[config.mk]
export PLATFORM = ihp-sg13g2
export DESIGN_NAME = sar_ctrl_flat
export DESIGN_NICKNAME = d
export VERILOG_FILES = /design/src/rtl/sar_ctrl_pkg.sv /design/src/rtl/sar_ctrl_if.sv /design/src/rtl/sar_phase_timer.sv /design/src/rtl/sar_ctrl.sv /design/src/flat_wrapper.sv
export SDC_FILE = /design/constraint.sdc
export NUM_CORES = 1
export LEC_CHECK = 0
export CELL_PAD_IN_SITES_DETAIL_PLACEMENT = 1
export CELL_PAD_IN_SITES_GLOBAL_PLACEMENT = 2
export CORE_MARGIN = 17
export CORE_UTILIZATION = 40
export CTS_CLUSTER_SIZE = 5
export DETAILED_ROUTE_END_ITERATION = 16
export DONT_BUFFER_PORTS = 1
export HOLD_SLACK_MARGIN = 0.15
export PLACE_DENSITY_LB_ADDON = 0.12
export SLEW_MARGIN = 25
export SYNTH_ARGS = -nofsm -noshare
export SYNTH_HDL_FRONTEND = slang
export SYNTH_SLANG_ARGS = --single-unit
[constraint.sdc]
create_clock -name clk -period 1.3 [get_ports clk]
set_input_delay 0 -clock clk [delete_from_list [all_inputs] [get_ports clk]]
set_output_delay 0 -clock clk [all_outputs]
set_load 0.03 [all_outputs]
[src/rtl/sar_ctrl_pkg.sv]
// Shared types and default timing for the SAR conversion controller.
package sar_ctrl_pkg;

  typedef enum logic [2:0] {
    ST_IDLE,
    ST_WAKE,
    ST_EQ,
    ST_AMP,
    ST_LATCH,
    ST_DONE
  } sar_state_t;

  localparam int DEF_NBIT      = 8;
  localparam int DEF_T_WAKE    = 4;
  localparam int DEF_T_EQ      = 2;
  localparam int DEF_T_AMP     = 3;
  localparam int DEF_PWDN_IDLE = 1;

  // Width of the phase counter; wide enough for any practical phase length.
  localparam int CNT_W = 16;

  // A phase of N cycles is loaded as N-1 so the timer expires in its last cycle.
  function automatic logic [CNT_W-1:0] phase_load(input int cycles);
    return CNT_W'(cycles - 1);
  endfunction

endpackage

[src/rtl/sar_ctrl_if.sv]
// Handshake and analog-control bundle between the SAR controller and its user.
interface sar_ctrl_if #(
  parameter int NBIT = 8
);

  logic            start;
  logic            abort;
  logic            comp;
  logic            pwdn;
  logic            eq;
  logic            latch;
  logic [NBIT-1:0] dac_code;
  logic [NBIT-1:0] dout;
  logic            busy;
  logic            done;

  modport master (
    output start, abort, comp,
    input  pwdn, eq, latch, dac_code, dout, busy, done
  );

  modport slave (
    input  start, abort, comp,
    output pwdn, eq, latch, dac_code, dout, busy, done
  );

endinterface

[src/rtl/sar_phase_timer.sv]
// Down-counting phase timer: load a value, count to zero, flag expiry.
module sar_phase_timer
  import sar_ctrl_pkg::*;
(
  input  logic             clk,
  input  logic             rst,
  input  logic             load,
  input  logic [CNT_W-1:0] load_val,
  output logic             expired
);

  logic [CNT_W-1:0] count;

  // Load takes priority; otherwise count down and rest at zero.
  always_ff @(posedge clk or posedge rst) begin
    if (rst) begin
      count <= '0;
    end else if (load) begin
      count <= load_val;
    end else if (count != '0) begin
      count <= count - CNT_W'(1);
    end
  end

  assign expired = (count == '0);

endmodule

[src/rtl/sar_ctrl.sv]
// Successive-approximation controller: sequences preamp power, equalize,
// amplify and latch phases per bit and builds the result MSB first.
module sar_ctrl
  import sar_ctrl_pkg::*;
#(
  parameter int NBIT      = DEF_NBIT,
  parameter int T_WAKE    = DEF_T_WAKE,
  parameter int T_EQ      = DEF_T_EQ,
  parameter int T_AMP     = DEF_T_AMP,
  parameter int PWDN_IDLE = DEF_PWDN_IDLE
) (
  input  logic     clk,
  input  logic     rst,
  sar_ctrl_if.slave bus
);

  localparam int              IDX_W    = (NBIT > 1) ? $clog2(NBIT) : 1;
  localparam logic            PWDN_LVL = (PWDN_IDLE != 0);
  localparam logic [NBIT-1:0] MSB_CODE = {1'b1, {(NBIT-1){1'b0}}};

  sar_state_t       state;
  logic [IDX_W-1:0] idx;
  logic [NBIT-1:0]  dac_code;
  logic [NBIT-1:0]  dout;
  logic [NBIT-1:0]  next_code;
  logic             pwdn;
  logic             eq;
  logic             latch;
  logic             busy;
  logic             done;
  logic             tmr_load;
  logic [CNT_W-1:0] tmr_val;
  logic             tmr_expired;

  sar_phase_timer u_timer (
    .clk      (clk),
    .rst      (rst),
    .load     (tmr_load),
    .load_val (tmr_val),
    .expired  (tmr_expired)
  );

  // Trial update at the latch: drop the current bit on comp=0, then try the next one.
  always_comb begin
    next_code = dac_code;
    if (!bus.comp) begin
      next_code[idx] = 1'b0;
    end
    if (idx != '0) begin
      next_code[idx - IDX_W'(1)] = 1'b1;
    end
  end

  // Reload the phase timer on every transition into a timed phase.
  always_comb begin
    tmr_load = 1'b0;
    tmr_val  = '0;
    case (state)
      ST_IDLE: begin
        if (bus.start) begin
          tmr_load = 1'b1;
          tmr_val  = phase_load(T_WAKE);
        end
      end
      ST_WAKE: begin
        if (tmr_expired) begin
          tmr_load = 1'b1;
          tmr_val  = phase_load(T_EQ);
        end
      end
      ST_EQ: begin
        if (tmr_expired) begin
          tmr_load = 1'b1;
          tmr_val  = phase_load(T_AMP);
        end
      end
      ST_LATCH: begin
        if (idx != '0) begin
          tmr_load = 1'b1;
          tmr_val  = phase_load(T_EQ);
        end
      end
      default: begin
        tmr_load = 1'b0;
      end
    endcase
    if (state != ST_IDLE && bus.abort) begin
      tmr_load = 1'b1;
      tmr_val  = '0;
    end
  end

  // Main FSM; every output is registered and set on entry to the state that owns it.
  always_ff @(posedge clk or posedge rst) begin
    if (rst) begin
      state    <= ST_IDLE;
      idx      <= '0;
      dac_code <= '0;
      dout     <= '0;
      pwdn     <= 1'b1;
      eq       <= 1'b0;
      latch    <= 1'b0;
      busy     <= 1'b0;
      done     <= 1'b0;
    end else begin
      eq    <= 1'b0;
      latch <= 1'b0;
      done  <= 1'b0;
      if (state != ST_IDLE && bus.abort) begin
        state    <= ST_IDLE;
        idx      <= '0;
        dac_code <= '0;
        pwdn     <= PWDN_LVL;
        busy     <= 1'b0;
      end else begin
        case (state)
          ST_IDLE: begin
            pwdn <= PWDN_LVL;
            if (bus.start) begin
              state    <= ST_WAKE;
              idx      <= IDX_W'(NBIT - 1);
              dac_code <= MSB_CODE;
              pwdn     <= 1'b0;
              busy     <= 1'b1;
            end
          end
          ST_WAKE: begin
            if (tmr_expired) begin
              state <= ST_EQ;
              eq    <= 1'b1;
            end
          end
          ST_EQ: begin
            if (tmr_expired) begin
              state <= ST_AMP;
            end else begin
              eq <= 1'b1;
            end
          end
          ST_AMP: begin
            if (tmr_expired) begin
              state <= ST_LATCH;
              latch <= 1'b1;
            end
          end
          ST_LATCH: begin
            dac_code <= next_code;
            if (idx != '0) begin
              idx   <= idx - IDX_W'(1);
              state <= ST_EQ;
              eq    <= 1'b1;
            end else begin
              state <= ST_DONE;
              dout  <= next_code;
              done  <= 1'b1;
              busy  <= 1'b0;
            end
          end
          ST_DONE: begin
            state <= ST_IDLE;
            pwdn  <= PWDN_LVL;
          end
          default: begin
            state <= ST_IDLE;
          end
        endcase
      end
    end
  end

  assign bus.pwdn     = pwdn;
  assign bus.eq       = eq;
  assign bus.latch    = latch;
  assign bus.dac_code = dac_code;
  assign bus.dout     = dout;
  assign bus.busy     = busy;
  assign bus.done     = done;

endmodule
[src/flat_wrapper.sv]
// flat-port wrapper written by rule: the top's interface ports become plain ports
module sar_ctrl_flat import sar_ctrl_pkg::*;
#(
  parameter int NBIT      = DEF_NBIT,
  parameter int T_WAKE    = DEF_T_WAKE,
  parameter int T_EQ      = DEF_T_EQ,
  parameter int T_AMP     = DEF_T_AMP,
  parameter int PWDN_IDLE = DEF_PWDN_IDLE
)
  (clk, rst, bus_start, bus_abort, bus_comp, bus_pwdn, bus_eq, bus_latch, bus_dac_code, bus_dout, bus_busy, bus_done);
  sar_ctrl_if #(.NBIT(NBIT)) bus_i ();
  input  logic clk;
  input  logic rst;
  input wire logic [$bits(bus_i.start)-1:0] bus_start;
  input wire logic [$bits(bus_i.abort)-1:0] bus_abort;
  input wire logic [$bits(bus_i.comp)-1:0] bus_comp;
  output wire logic [$bits(bus_i.pwdn)-1:0] bus_pwdn;
  output wire logic [$bits(bus_i.eq)-1:0] bus_eq;
  output wire logic [$bits(bus_i.latch)-1:0] bus_latch;
  output wire logic [$bits(bus_i.dac_code)-1:0] bus_dac_code;
  output wire logic [$bits(bus_i.dout)-1:0] bus_dout;
  output wire logic [$bits(bus_i.busy)-1:0] bus_busy;
  output wire logic [$bits(bus_i.done)-1:0] bus_done;
  assign bus_i.start = bus_start;
  assign bus_i.abort = bus_abort;
  assign bus_i.comp = bus_comp;
  assign bus_pwdn = bus_i.pwdn;
  assign bus_eq = bus_i.eq;
  assign bus_latch = bus_i.latch;
  assign bus_dac_code = bus_i.dac_code;
  assign bus_dout = bus_i.dout;
  assign bus_busy = bus_i.busy;
  assign bus_done = bus_i.done;
  sar_ctrl #(.NBIT(NBIT), .T_WAKE(T_WAKE), .T_EQ(T_EQ), .T_AMP(T_AMP), .PWDN_IDLE(PWDN_IDLE)) u_core (.clk(clk), .rst(rst), .bus(bus_i));
endmodule
==> flow_summary_export.csv, run 1 <==
group,metric,value,unit
status,outcome,"completed",
sta,period_minus_slack,1.25,ns
logic_synthesis,synth-seq-cells,43,
pwr,worst_ir_drop_vdd,10.4,mV
logic_synthesis,synth_comb_area_leader,"simple AND/OR/NAND/NOR gates",
route,wl_metal4,77,microns
sta,holdWs,0.154,ns
logic_synthesis,synth-xor-area-share,1.67,%
logic_synthesis,syn_area_per_cell,16.8,sq um
pwr,seqPwrFrac,51.4,%
route,antenna_left,0,
logic_synthesis,yosys.area_share.simple,23.7,%
final_layout,area_growth,9.18,%
pwr,combPwrFrac,34.9,%
route,postRouteWirelength,8810,microns
clocking,clock_latency,0.24,ns
sta,fmaxAchievable,799,MHz
pwr,cellPowerDensity,909,nW/um^2
final_layout,fillers,735,
die,num_tap_cells,0,
clocking,clk_pin_slew,0.05,ns
die,die_area,19100,sq um
placed_design,dp.final_hpwl,6390,microns
sta,period_share,96.2,%
clocking,h-tree-depth,3,
clocking,cts.sinks,43,
route,dr_wl_metal3,4000,microns
die,initial_core_util,41.1,%
placed_design,routabilityCongestion,0.462,
die,fp.dieW,138,microns
final_layout,antennaDiodeCount,0,
min_path,hp-class,"in -> reg",
logic_synthesis,syn_nets,264,
final_layout,drive_gt1_share,13.0,%
global_routing,grt_pass1_vias,2181,
clocking,cts_buffers,9,
logic_synthesis,syn_area,4350,sq um
sta,finalSetupTns,0,ns
pwr,leakagePower,359,nW
placed_design,portBuffers,0,
route,metal2_length,4740,microns
critical_path,worstRegToRegCells,5,
global_routing,antenna_found_initial,0,
global_routing,grtUsageTotal,6.57,%
critical_path,cp_max_fo,7,
route,vias_per_cell,6.57,
critical_path,end_kind,"flip-flop",
final_layout,multi_input_area,1930,sq um
final_layout,layout.area.seq,2110,sq um
pwr,intPower,2.92,mW
route,top_layer,"Metal4",
sta,slew_viol_final,0,
global_routing,grt_max_degree,12,
sta,tightest_slew,0.263,ns
final_layout,final_net_count,309,
logic_synthesis,yosysSeqAreaShare,48.5,%
pwr,power_frac_clock,13.7,%
critical_path,crit_type,"reg -> reg",
pwr,power_switching_share,32.3,%
critical_path,cp_data_arrival_time,1.38,ns
route,drt_pass1_iterations,4,
logic_synthesis,muxShareOfSynthArea,1.25,%
global_routing,grt_pass1_wl,14200,microns
sta,rsz0062_at_grt,"false",
clocking,cts_tree,"done",
flow_run,maxCapViolCount,0,
logic_synthesis,yosys_warnings,1,
clocking,root_buffer,"buf_4",
route,drtIter0Drc,112,
logic_synthesis,synthCells,259,
sta,finalSetupViolCount,0,
die,ios,26,
die,rows,27,
sta,finalHoldViolCount,0,
logic_synthesis,synth_compound_area_share,17.3,%
pwr,p_switching,1.39,mW
pwr,total_power,4.31,mW
critical_path,start_kind,"flip-flop",
sta,drv_fanout,0,
sta,fin_worst_skew,0.0111,ns
route,wl_per_cell,28.7,microns
critical_path,crit_required,1.43,ns
sta,slew_headroom,89.5,%
die,fp.dieH,138,microns
logic_synthesis,synth_cell_types,35,
clocking,clk_path_buf_depth,2,
die,coreArea,10600,sq um
route,post-route-drc-count,0,
route,vias,2016,
min_path,min_delay_path_depth,6,
global_routing,grt_overflow_total,0,
==> state kept, by name, summed over array words and instances, names as in the netlist <==
name,count
u_core.bus.latch,1
u_core.bus.eq,1
u_core.u_timer.count,16
u_core.bus.busy,1
u_core.idx,3
u_core.bus.done,1
u_core.state,3
u_core.bus.dout,8
u_core.bus.dac_code,8
u_core.bus.pwdn,1
==> worst max-delay path: stages (launching register included) <==
cell,delay (ns)
dfrbpq_1,0.19
buf_1,0.14
or3_1,0.23
o21ai_1,0.13
o21ai_1,0.06
dlygate4sd3_1,0.38
==> repair_timing <==
| action | 4_1_cts | 5_1_grt |
|---|---|---|
| resized for setup | 0 | 4 |
| endpoints found under the hold margin | 28 | 0 |
| hold buffers | 8 | 0 |
| endpoints found under the setup margin | 0 | 15 |
| setup buffers | 0 | 3 |
==> cell type report <==
type	count	share of cell area (%)
repair buffers	49	9.75
multi-input cells	185	40.7
flip-flops and latches	43	44.4
clock buffers	9	2.75
inverters	16	1.83
clock inverters	5	0.573
==> layer usage <==
metal	vias up	track usage [%]
Metal1	1043	-
Metal2	950	16.5
Metal3	23	10.5
Metal4	0	0
Metal5	-	0
==> per-stage QoR <==
stage / std cells / worst slack (ns) / instance area, sq um / utilization [%]
3_5_place_dp: 280 / 0.0894 / 4390 / 41.5
5_1_grt: 307 / 0.000119 / 4750 / 44.9
6_report: 307 / 0.0490 / 4750 / 44.9
3_3_place_gp: 280 / 0.0699 / 4390 / 41.5
4_1_cts: 302 / 0.0632 / 4680 / 44.2
2_1_floorplan: 259 / 0.233 / 4350 / -
==> power by group through the flow <==
stage,registers (mW),clock network [mW],logic (mW)
floorplan,2.22,0,1.12
global placement,2.24,0,1.39
detailed placement,2.24,0,1.39
CTS,2.21,0.616,1.45
global route,2.23,0.668,1.69
finish,2.22,0.590,1.51
==> cell usage after synthesis, drive strengths merged <==
| cell | n | area (sq um) |
|---|---|---|
| nand3 | 6 | 54.4 |
| and2 | 2 | 18.1 |
| nor2b | 3 | 27.2 |
| or4 | 2 | 29.0 |
| inv | 16 | 87.1 |
| buf | 15 | 243 |
| nand3b | 3 | 38.1 |
| nand2 | 25 | 189 |
| o21ai | 32 | 290 |
| nand2b | 3 | 27.2 |
| dfrbpq | 43 | 2110 |
| a22oi | 7 | 75.9 |
| a221oi | 5 | 72.6 |
| nor2 | 28 | 229 |
| and4 | 2 | 30.8 |
| a21oi | 21 | 223 |
| xnor2 | 3 | 43.5 |
| nand4 | 4 | 43.5 |
| nor4 | 15 | 229 |
| nor3 | 5 | 45.4 |
| or2 | 5 | 45.4 |
| or3 | 2 | 25.4 |
| xor2 | 2 | 29.0 |
| mux2 | 3 | 54.4 |
| a21o | 7 | 90.7 |
==> logic make-up after synthesis <==
kind of cell | after synthesis
AND/OR/NAND/NOR | 105
AO/OA/AOI/OAI | 72
flip-flops | 43
buffers and inverters | 31
XOR/XNOR | 5
multiplexers | 3
==> worst paths after layout <==
kind                                          startpoint                        to  slack [ns]
worst max-delay path                       u_core.idx[0]           u_core.bus.busy        0.05
worst min-delay path                           bus_abort           u_core.state[0]        0.15
worst max register to register             u_core.idx[0]           u_core.bus.busy        0.05
max in group asynchronous                            rst    u_core.bus.dac_code[6]        0.52
min in group asynchronous                            rst        u_core.bus.dout[7]        0.45
worst min register to register  u_core.u_timer.count[15]  u_core.u_timer.count[15]        0.29
==> cells in the final DEF, fill, tap and decap left out, types with 4 or more instances in the layout <==
cell	n
or2_1	5
nor2_1	21
inv_1	21
nand3_1	6
dlygate4sd3_1	8
nand2_1	22
nor4_2	7
o21ai_1	32
buf_4	11
buf_1	36
a21oi_1	15
nor3_1	4
nand4_1	4
a221oi_1	5
nor2_2	7
a22oi_1	7
a21o_1	6
a21oi_2	6
nor4_1	8
dfrbpq_1	43
Note: power is estimated with default switching activity, not from simulation.
==> inputs of run 2 (changes only) <==
CORE_UTILIZATION = 42   (was 40)
==> run 2 against run 1 <==
  * Global-route usage up 0.27 points
  * Sequential power is essentially flat
  * Cell area rose by 0.15%
  * Maximum frequency up 3.5%
  * Flip-flop and latch count is the same
  * Die area shrank 3.6%
  * First-iteration DRC count increased by 37%
  * Cell count shrank 0.33%
  * Non-clock buffer count is 1 lower
  * Clock power decreased by 2%
  * Total power decreased by 2.3%
  * Sequential share of layout area shrank 0.068 points
  * Largest power group unchanged
==> flow_summary_export.csv, run 2 (synthesized netlist as in run 1, its figures left out) <==
group,metric,value,unit
status,outcome,"completed",
sta,finalSetupTns,0,ns
pwr,seqPwrFrac,52.4,%
die,rows,26,
critical_path,end_kind,"flip-flop",
route,post-route-drc-count,0,
final_layout,fillers,681,
pwr,cellPowerDensity,887,nW/um^2
critical_path,crit_path_cell_trace,"dlygate4sd3_1 -> buf_1 -> nor4_2 -> a221oi_1 -> a21o_2 -> buf_8 -> a21oi_1",
route,dr_wl_metal3,3760,microns
die,num_tap_cells,0,
final_layout,final_net_count,308,
critical_path,crit_path_top_delay_cell,"dlygate4sd3_1",
sta,period_share,93.0,%
global_routing,grt_overflow_total,0,
pwr,power_switching_share,32.1,%
critical_path,worstRegToRegCells,6,
placed_design,post-place-ws,0.0872,ns
route,antenna_left,0,
clocking,clk_pin_slew,0.05,ns
clocking,cts.sinks,43,
final_layout,largest_register_ffs,16,
min_path,hp-class,"in -> reg",
route,drt_pass1_iterations,4,
final_layout,drive_gt1_share,13.7,%
route,drtIter0Drc,153,
flow_run,maxCapViolCount,0,
critical_path,crit_required,1.41,ns
final_layout,multi_input_area,1930,sq um
critical_path,regToRegSetupSlack,0.11,ns
final_layout,antennaDiodeCount,0,
pwr,intPower,2.86,mW
final_layout,layout.area.seq,2110,sq um
placed_design,dp.cells,276,
sta,tightest_slew,0.249,ns
global_routing,grt_pass1_wl,13900,microns
final_layout,final_common_cell,"dfrbpq_1",
sta,slew_viol_final,0,
route,vias_per_cell,6.53,
sta,period_minus_slack,1.21,ns
die,initial_core_util,43.7,%
sta,drv_fanout,0,
placed_design,dp.final_hpwl,6240,microns
critical_path,max_stage_delay,0.38,ns
sta,fin_worst_skew,0.00594,ns
pwr,leakagePower,321,nW
critical_path,cp_max_fo,8,
route,wl_per_cell,28.2,microns
route,wl_metal4,153,microns
min_path,min_delay_path_depth,5,
critical_path,start_kind,"input pin",
route,postRouteWirelength,8620,microns
final_layout,area_growth,9.35,%
sta,fmaxAchievable,827,MHz
route,metal2_length,4710,microns
route,top_layer,"Metal4",
pwr,power_frac_clock,13.8,%
global_routing,antenna_found_initial,0,
pwr,worst_ir_drop_vdd,6.65,mV
sta,timing.final.ws_setup,0.0915,ns
route,vias,1997,
die,die_area,18400,sq um
die,fp.dieH,136,microns
global_routing,grtUsageTotal,6.85,%
final_layout,layout_common_cells,"dfrbpq_1, o21ai_1, buf_1",
pwr,combPwrFrac,33.9,%
clocking,h-tree-depth,3,
sta,finalSetupViolCount,0,
die,fp.dieW,136,microns
die,coreArea,9950,sq um
global_routing,grt_max_degree,13,
clocking,cts_tree,"done",
final_layout,reg.largest.list,"u_core.u_timer.count: 16 flops, u_core.bus.dac_code: 8 flops, u_core.bus.dout: 8 flops",
placed_design,routabilityCongestion,0.463,
critical_path,cp_data_arrival_time,1.32,ns
pwr,p_switching,1.35,mW
critical_path,crit_type,"in -> reg",
clocking,clk_path_buf_depth,2,
die,ios,26,
clocking,cts_buffers,9,
final_layout,instances_no_fill,306,
clocking,root_buffer,"buf_4",
placed_design,portBuffers,0,
clocking,clock_latency,0.24,ns
sta,finalHoldViolCount,0,
global_routing,grt_pass1_vias,2133,
sta,slew_headroom,90.1,%
final_layout,top_register,"u_core.u_timer.count",
-- run 2: through the flow --
stage / instance area, sq um / utilization, % / hold slack [ns] / total power, mW
4_1_cts: 4670 / 46.9 / 0.151 / 4.20
5_1_grt: 4750 / 47.8 / 0.220 / 4.50
3_3_place_gp: 4360 / 43.8 / 0.0659 / 3.57
2_1_floorplan: 4350 / - / 0.118 / 3.35
6_report: 4750 / 47.8 / 0.204 / 4.22
3_5_place_dp: 4360 / 43.8 / 0.0656 / 3.57
-- run 2: power by group through the flow --
stage               logic (mW)  registers (mW)  clock network [mW]
finish                    1.43            2.21               0.580
global route              1.60            2.23               0.674
CTS                       1.39            2.21               0.610
detailed placement        1.34            2.23                   0
global placement          1.34            2.23                   0
floorplan                 1.12            2.22                   0
-- run 2: path summary, 6_finish.rpt --
path	start	to
max	bus_abort	u_core.u_timer.count[5]
min	bus_abort	u_core.bus.dout[1]
max reg2reg	u_core.u_timer.count[0]	u_core.state[2]
min reg2reg	u_core.u_timer.count[15]	u_core.u_timer.count[15]
max in group asynchronous	rst	u_core.u_timer.count[11]
min in group asynchronous	rst	u_core.bus.dout[1]
-- run 2: critical path, delay by kind of cell --
| family | cells | cell delay, ns |
|---|---|---|
| buffers and inverters | 3 | 0.67 |
| AOI/OAI and AO/OA | 3 | 0.47 |
| and+or+nand+nor | 1 | 0.16 |
-- run 2: routing by layer --
metal	vias up	track usage, %
Metal1	1046	-
Metal2	931	17.7
Metal3	20	10.5
Metal4	0	0
Metal5	-	0
-- run 2: final cells by class --
type / instances / share of cell area, %
Sequential cell: 43 / 44.3
Clock inverter: 5 / 0.573
Clock buffer: 9 / 2.75
Multi-Input combinational cell: 185 / 40.6
Inverter: 16 / 1.83
Timing Repair Buffer: 48 / 9.96
-- run 2: what timing repair did --
action | CTS | global route
setup buffers | 0 | 3
endpoints found under the setup margin | 0 | 15
hold buffers | 9 | 1
endpoints found under the hold margin | 29 | 1
resized for setup | 0 | 2
==> inputs of run 3 (changes only) <==
CORE_ASPECT_RATIO = 1.5   (was default)
==> run 3 against run 2 <==
  * Core utilization shrank 0.46 points
  * Wire length grew 5.4%
  * Global-route usage grew 0.21 points
  * Sequential power is essentially flat
  * Clock power is essentially flat
  * Setup slack gained 0.0022 ns
  * Maximum frequency grew 0.19%
  * Combinational power is essentially flat
  * Die area grew 0.77%
  * Register-to-register slack is essentially flat
  * Critical path type unchanged
==> flow_summary_export.csv, run 3 (synthesized netlist as in run 1, its figures left out) <==
group,metric,value,unit
critical_path,cp_max_fo,8,
critical_path,worstRegToRegCells,6,
min_path,min_from,"bus_abort",
clocking,clk_pin_slew,0.05,ns
sta,tightest_slew,0.239,ns
global_routing,grt_max_degree,14,
final_layout,area_growth,8.64,%
final_layout,antennaDiodeCount,0,
critical_path,end_kind,"flip-flop",
route,wl_metal4,234,microns
global_routing,grt_pass1_wl,14500,microns
clocking,cts.sinks,43,
clocking,clk_path_buf_depth,2,
global_routing,grt_overflow_total,0,
sta,timing.final.ws_setup,0.0937,ns
pwr,intPower,2.85,mW
die,die_area,18600,sq um
route,drt_pass1_iterations,4,
final_layout,largest_register_ffs,16,
route,wl_per_cell,29.8,microns
critical_path,regToRegSetupSlack,0.10,ns
sta,drv_fanout,0,
global_routing,antenna_found_initial,0,
critical_path,start_kind,"input pin",
pwr,cellPowerDensity,898,nW/um^2
placed_design,portBuffers,0,
final_layout,layout_common_cells,"dfrbpq_1, o21ai_1, buf_1",
pwr,leakagePower,320,nW
critical_path,timing.rr.end,"u_core.u_timer.count[9]",
pwr,power_frac_clock,13.6,%
final_layout,drive_gt1_share,14.4,%
sta,finalSetupTns,0,ns
route,metal2_length,5680,microns
die,ios,26,
sta,finalHoldViolCount,0,
min_path,min_delay_path_depth,4,
pwr,worst_ir_drop_vdd,5.69,mV
critical_path,cp_data_arrival_time,1.31,ns
clocking,clock_latency,0.23,ns
pwr,power_switching_share,32.7,%
status,outcome,"completed",
route,antenna_left,0,
clocking,cts_tree,"done",
sta,finalSetupViolCount,0,
sta,period_share,92.8,%
final_layout,final_net_count,307,
route,top_layer,"Metal4",
final_layout,fin_util,47.3,%
die,initial_core_util,43.5,%
die,coreArea,9990,sq um
die,num_tap_cells,0,
route,dr_wl_metal3,3160,microns
pwr,combPwrFrac,34.2,%
pwr,seqPwrFrac,52.2,%
sta,slew_viol_final,0,
placed_design,routabilityCongestion,0.478,
critical_path,crit_type,"in -> reg",
sta,rsz0062_at_grt,"false",
sta,fmaxAchievable,829,MHz
pwr,p_switching,1.38,mW
sta,fin_worst_skew,0.00479,ns
placed_design,post-place-ws,0.106,ns
pwr,total_power,4.24,mW
route,postRouteWirelength,9080,microns
die,rows,32,
min_path,min_to,"u_core.bus.busy",
clocking,h-tree-depth,3,
die,fp.dieW,117,microns
global_routing,grtUsageTotal,7.06,%
global_routing,grt_pass1_vias,2055,
sta,holdWs,0.281,ns
clocking,cts_buffers,9,
die,fp.dieH,159,microns
sta,period_minus_slack,1.21,ns
final_layout,multi_input_area,1930,sq um
route,vias_per_cell,6.67,
final_layout,top_register,"u_core.u_timer.count",
critical_path,timing.rr.start,"u_core.u_timer.count[0]",
final_layout,reg.largest.list,"u_core.u_timer.count: 16 flops, u_core.bus.dac_code: 8 flops, u_core.bus.dout: 8 flops",
final_layout,fillers,699,
final_layout,final_common_cell,"dfrbpq_1",
critical_path,crit_required,1.41,ns
route,post-route-drc-count,0,
placed_design,dp.final_hpwl,6790,microns
route,drtIter0Drc,172,
route,vias,2035,
sta,slew_headroom,90.5,%
final_layout,layout.area.seq,2110,sq um
clocking,root_buffer,"buf_4",
flow_run,maxCapViolCount,0,
min_path,hp-class,"in -> reg",
==> run 3: layer usage <==
metal   track usage [%]  vias up
Metal1                -     1043
Metal2             21.0      964
Metal3             8.74       28
Metal4                0        0
Metal5                0        -
==> run 3: cell type report <==
cell class                 instances  area share, %
clock buffer                       9           2.77
clock inverter                     5          0.576
inverter                          16           1.84
multi-input combinational        185           40.9
sequential                        43           44.6
timing repair buffer              47           9.30
==> run 3: stage by stage <==
stage          area, sq um  instances
3_3_place_gp          4380        278
3_5_place_dp          4380        278
6_report              4720        305
5_1_grt               4720        305
4_1_cts               4660        299
2_1_floorplan         4350        259
==> run 3: repair_timing <==
item                                    in CTS  in global routing
hold buffers                                 7                  0
setup buffers                                0                  3
gates resized for setup                      0                  5
endpoints found under the hold margin       35                  0
endpoints found under the setup margin       0                 14
==> run 3: worst max-delay path by stage <==
stage	from	to	slack [ns]	depth (start not counted)
2_1_floorplan	u_core.state[1]	u_core.u_timer.count[9]	0.23	7
3_3_place_gp	u_core.u_timer.count[0]	u_core.u_timer.count[7]	0.08	6
3_5_place_dp	u_core.u_timer.count[1]	u_core.u_timer.count[0]	0.11	6
4_1_cts	bus_abort	u_core.idx[1]	0.05	5
5_1_grt	bus_abort	u_core.u_timer.count[5]	0.002	7
6_report	bus_abort	u_core.u_timer.count[5]	0.09	7
==> run 3: power groups by stage <==
stage | Combinational (mW) | Clock [mW] | Sequential [mW]
floorplan | 1.12 | 0 | 2.22
global placement | 1.36 | 0 | 2.24
detailed placement | 1.36 | 0 | 2.24
CTS | 1.41 | 0.596 | 2.21
global route | 1.61 | 0.644 | 2.23
finish | 1.45 | 0.577 | 2.21
==> run 3: critical path: stages <==
cell and delay, ns:
dlygate4sd3_1 0.39, buf_1 0.16, nor4_1 0.22, a221oi_1 0.18, a21o_2 0.18, buf_4 0.11, a21oi_1 0.07
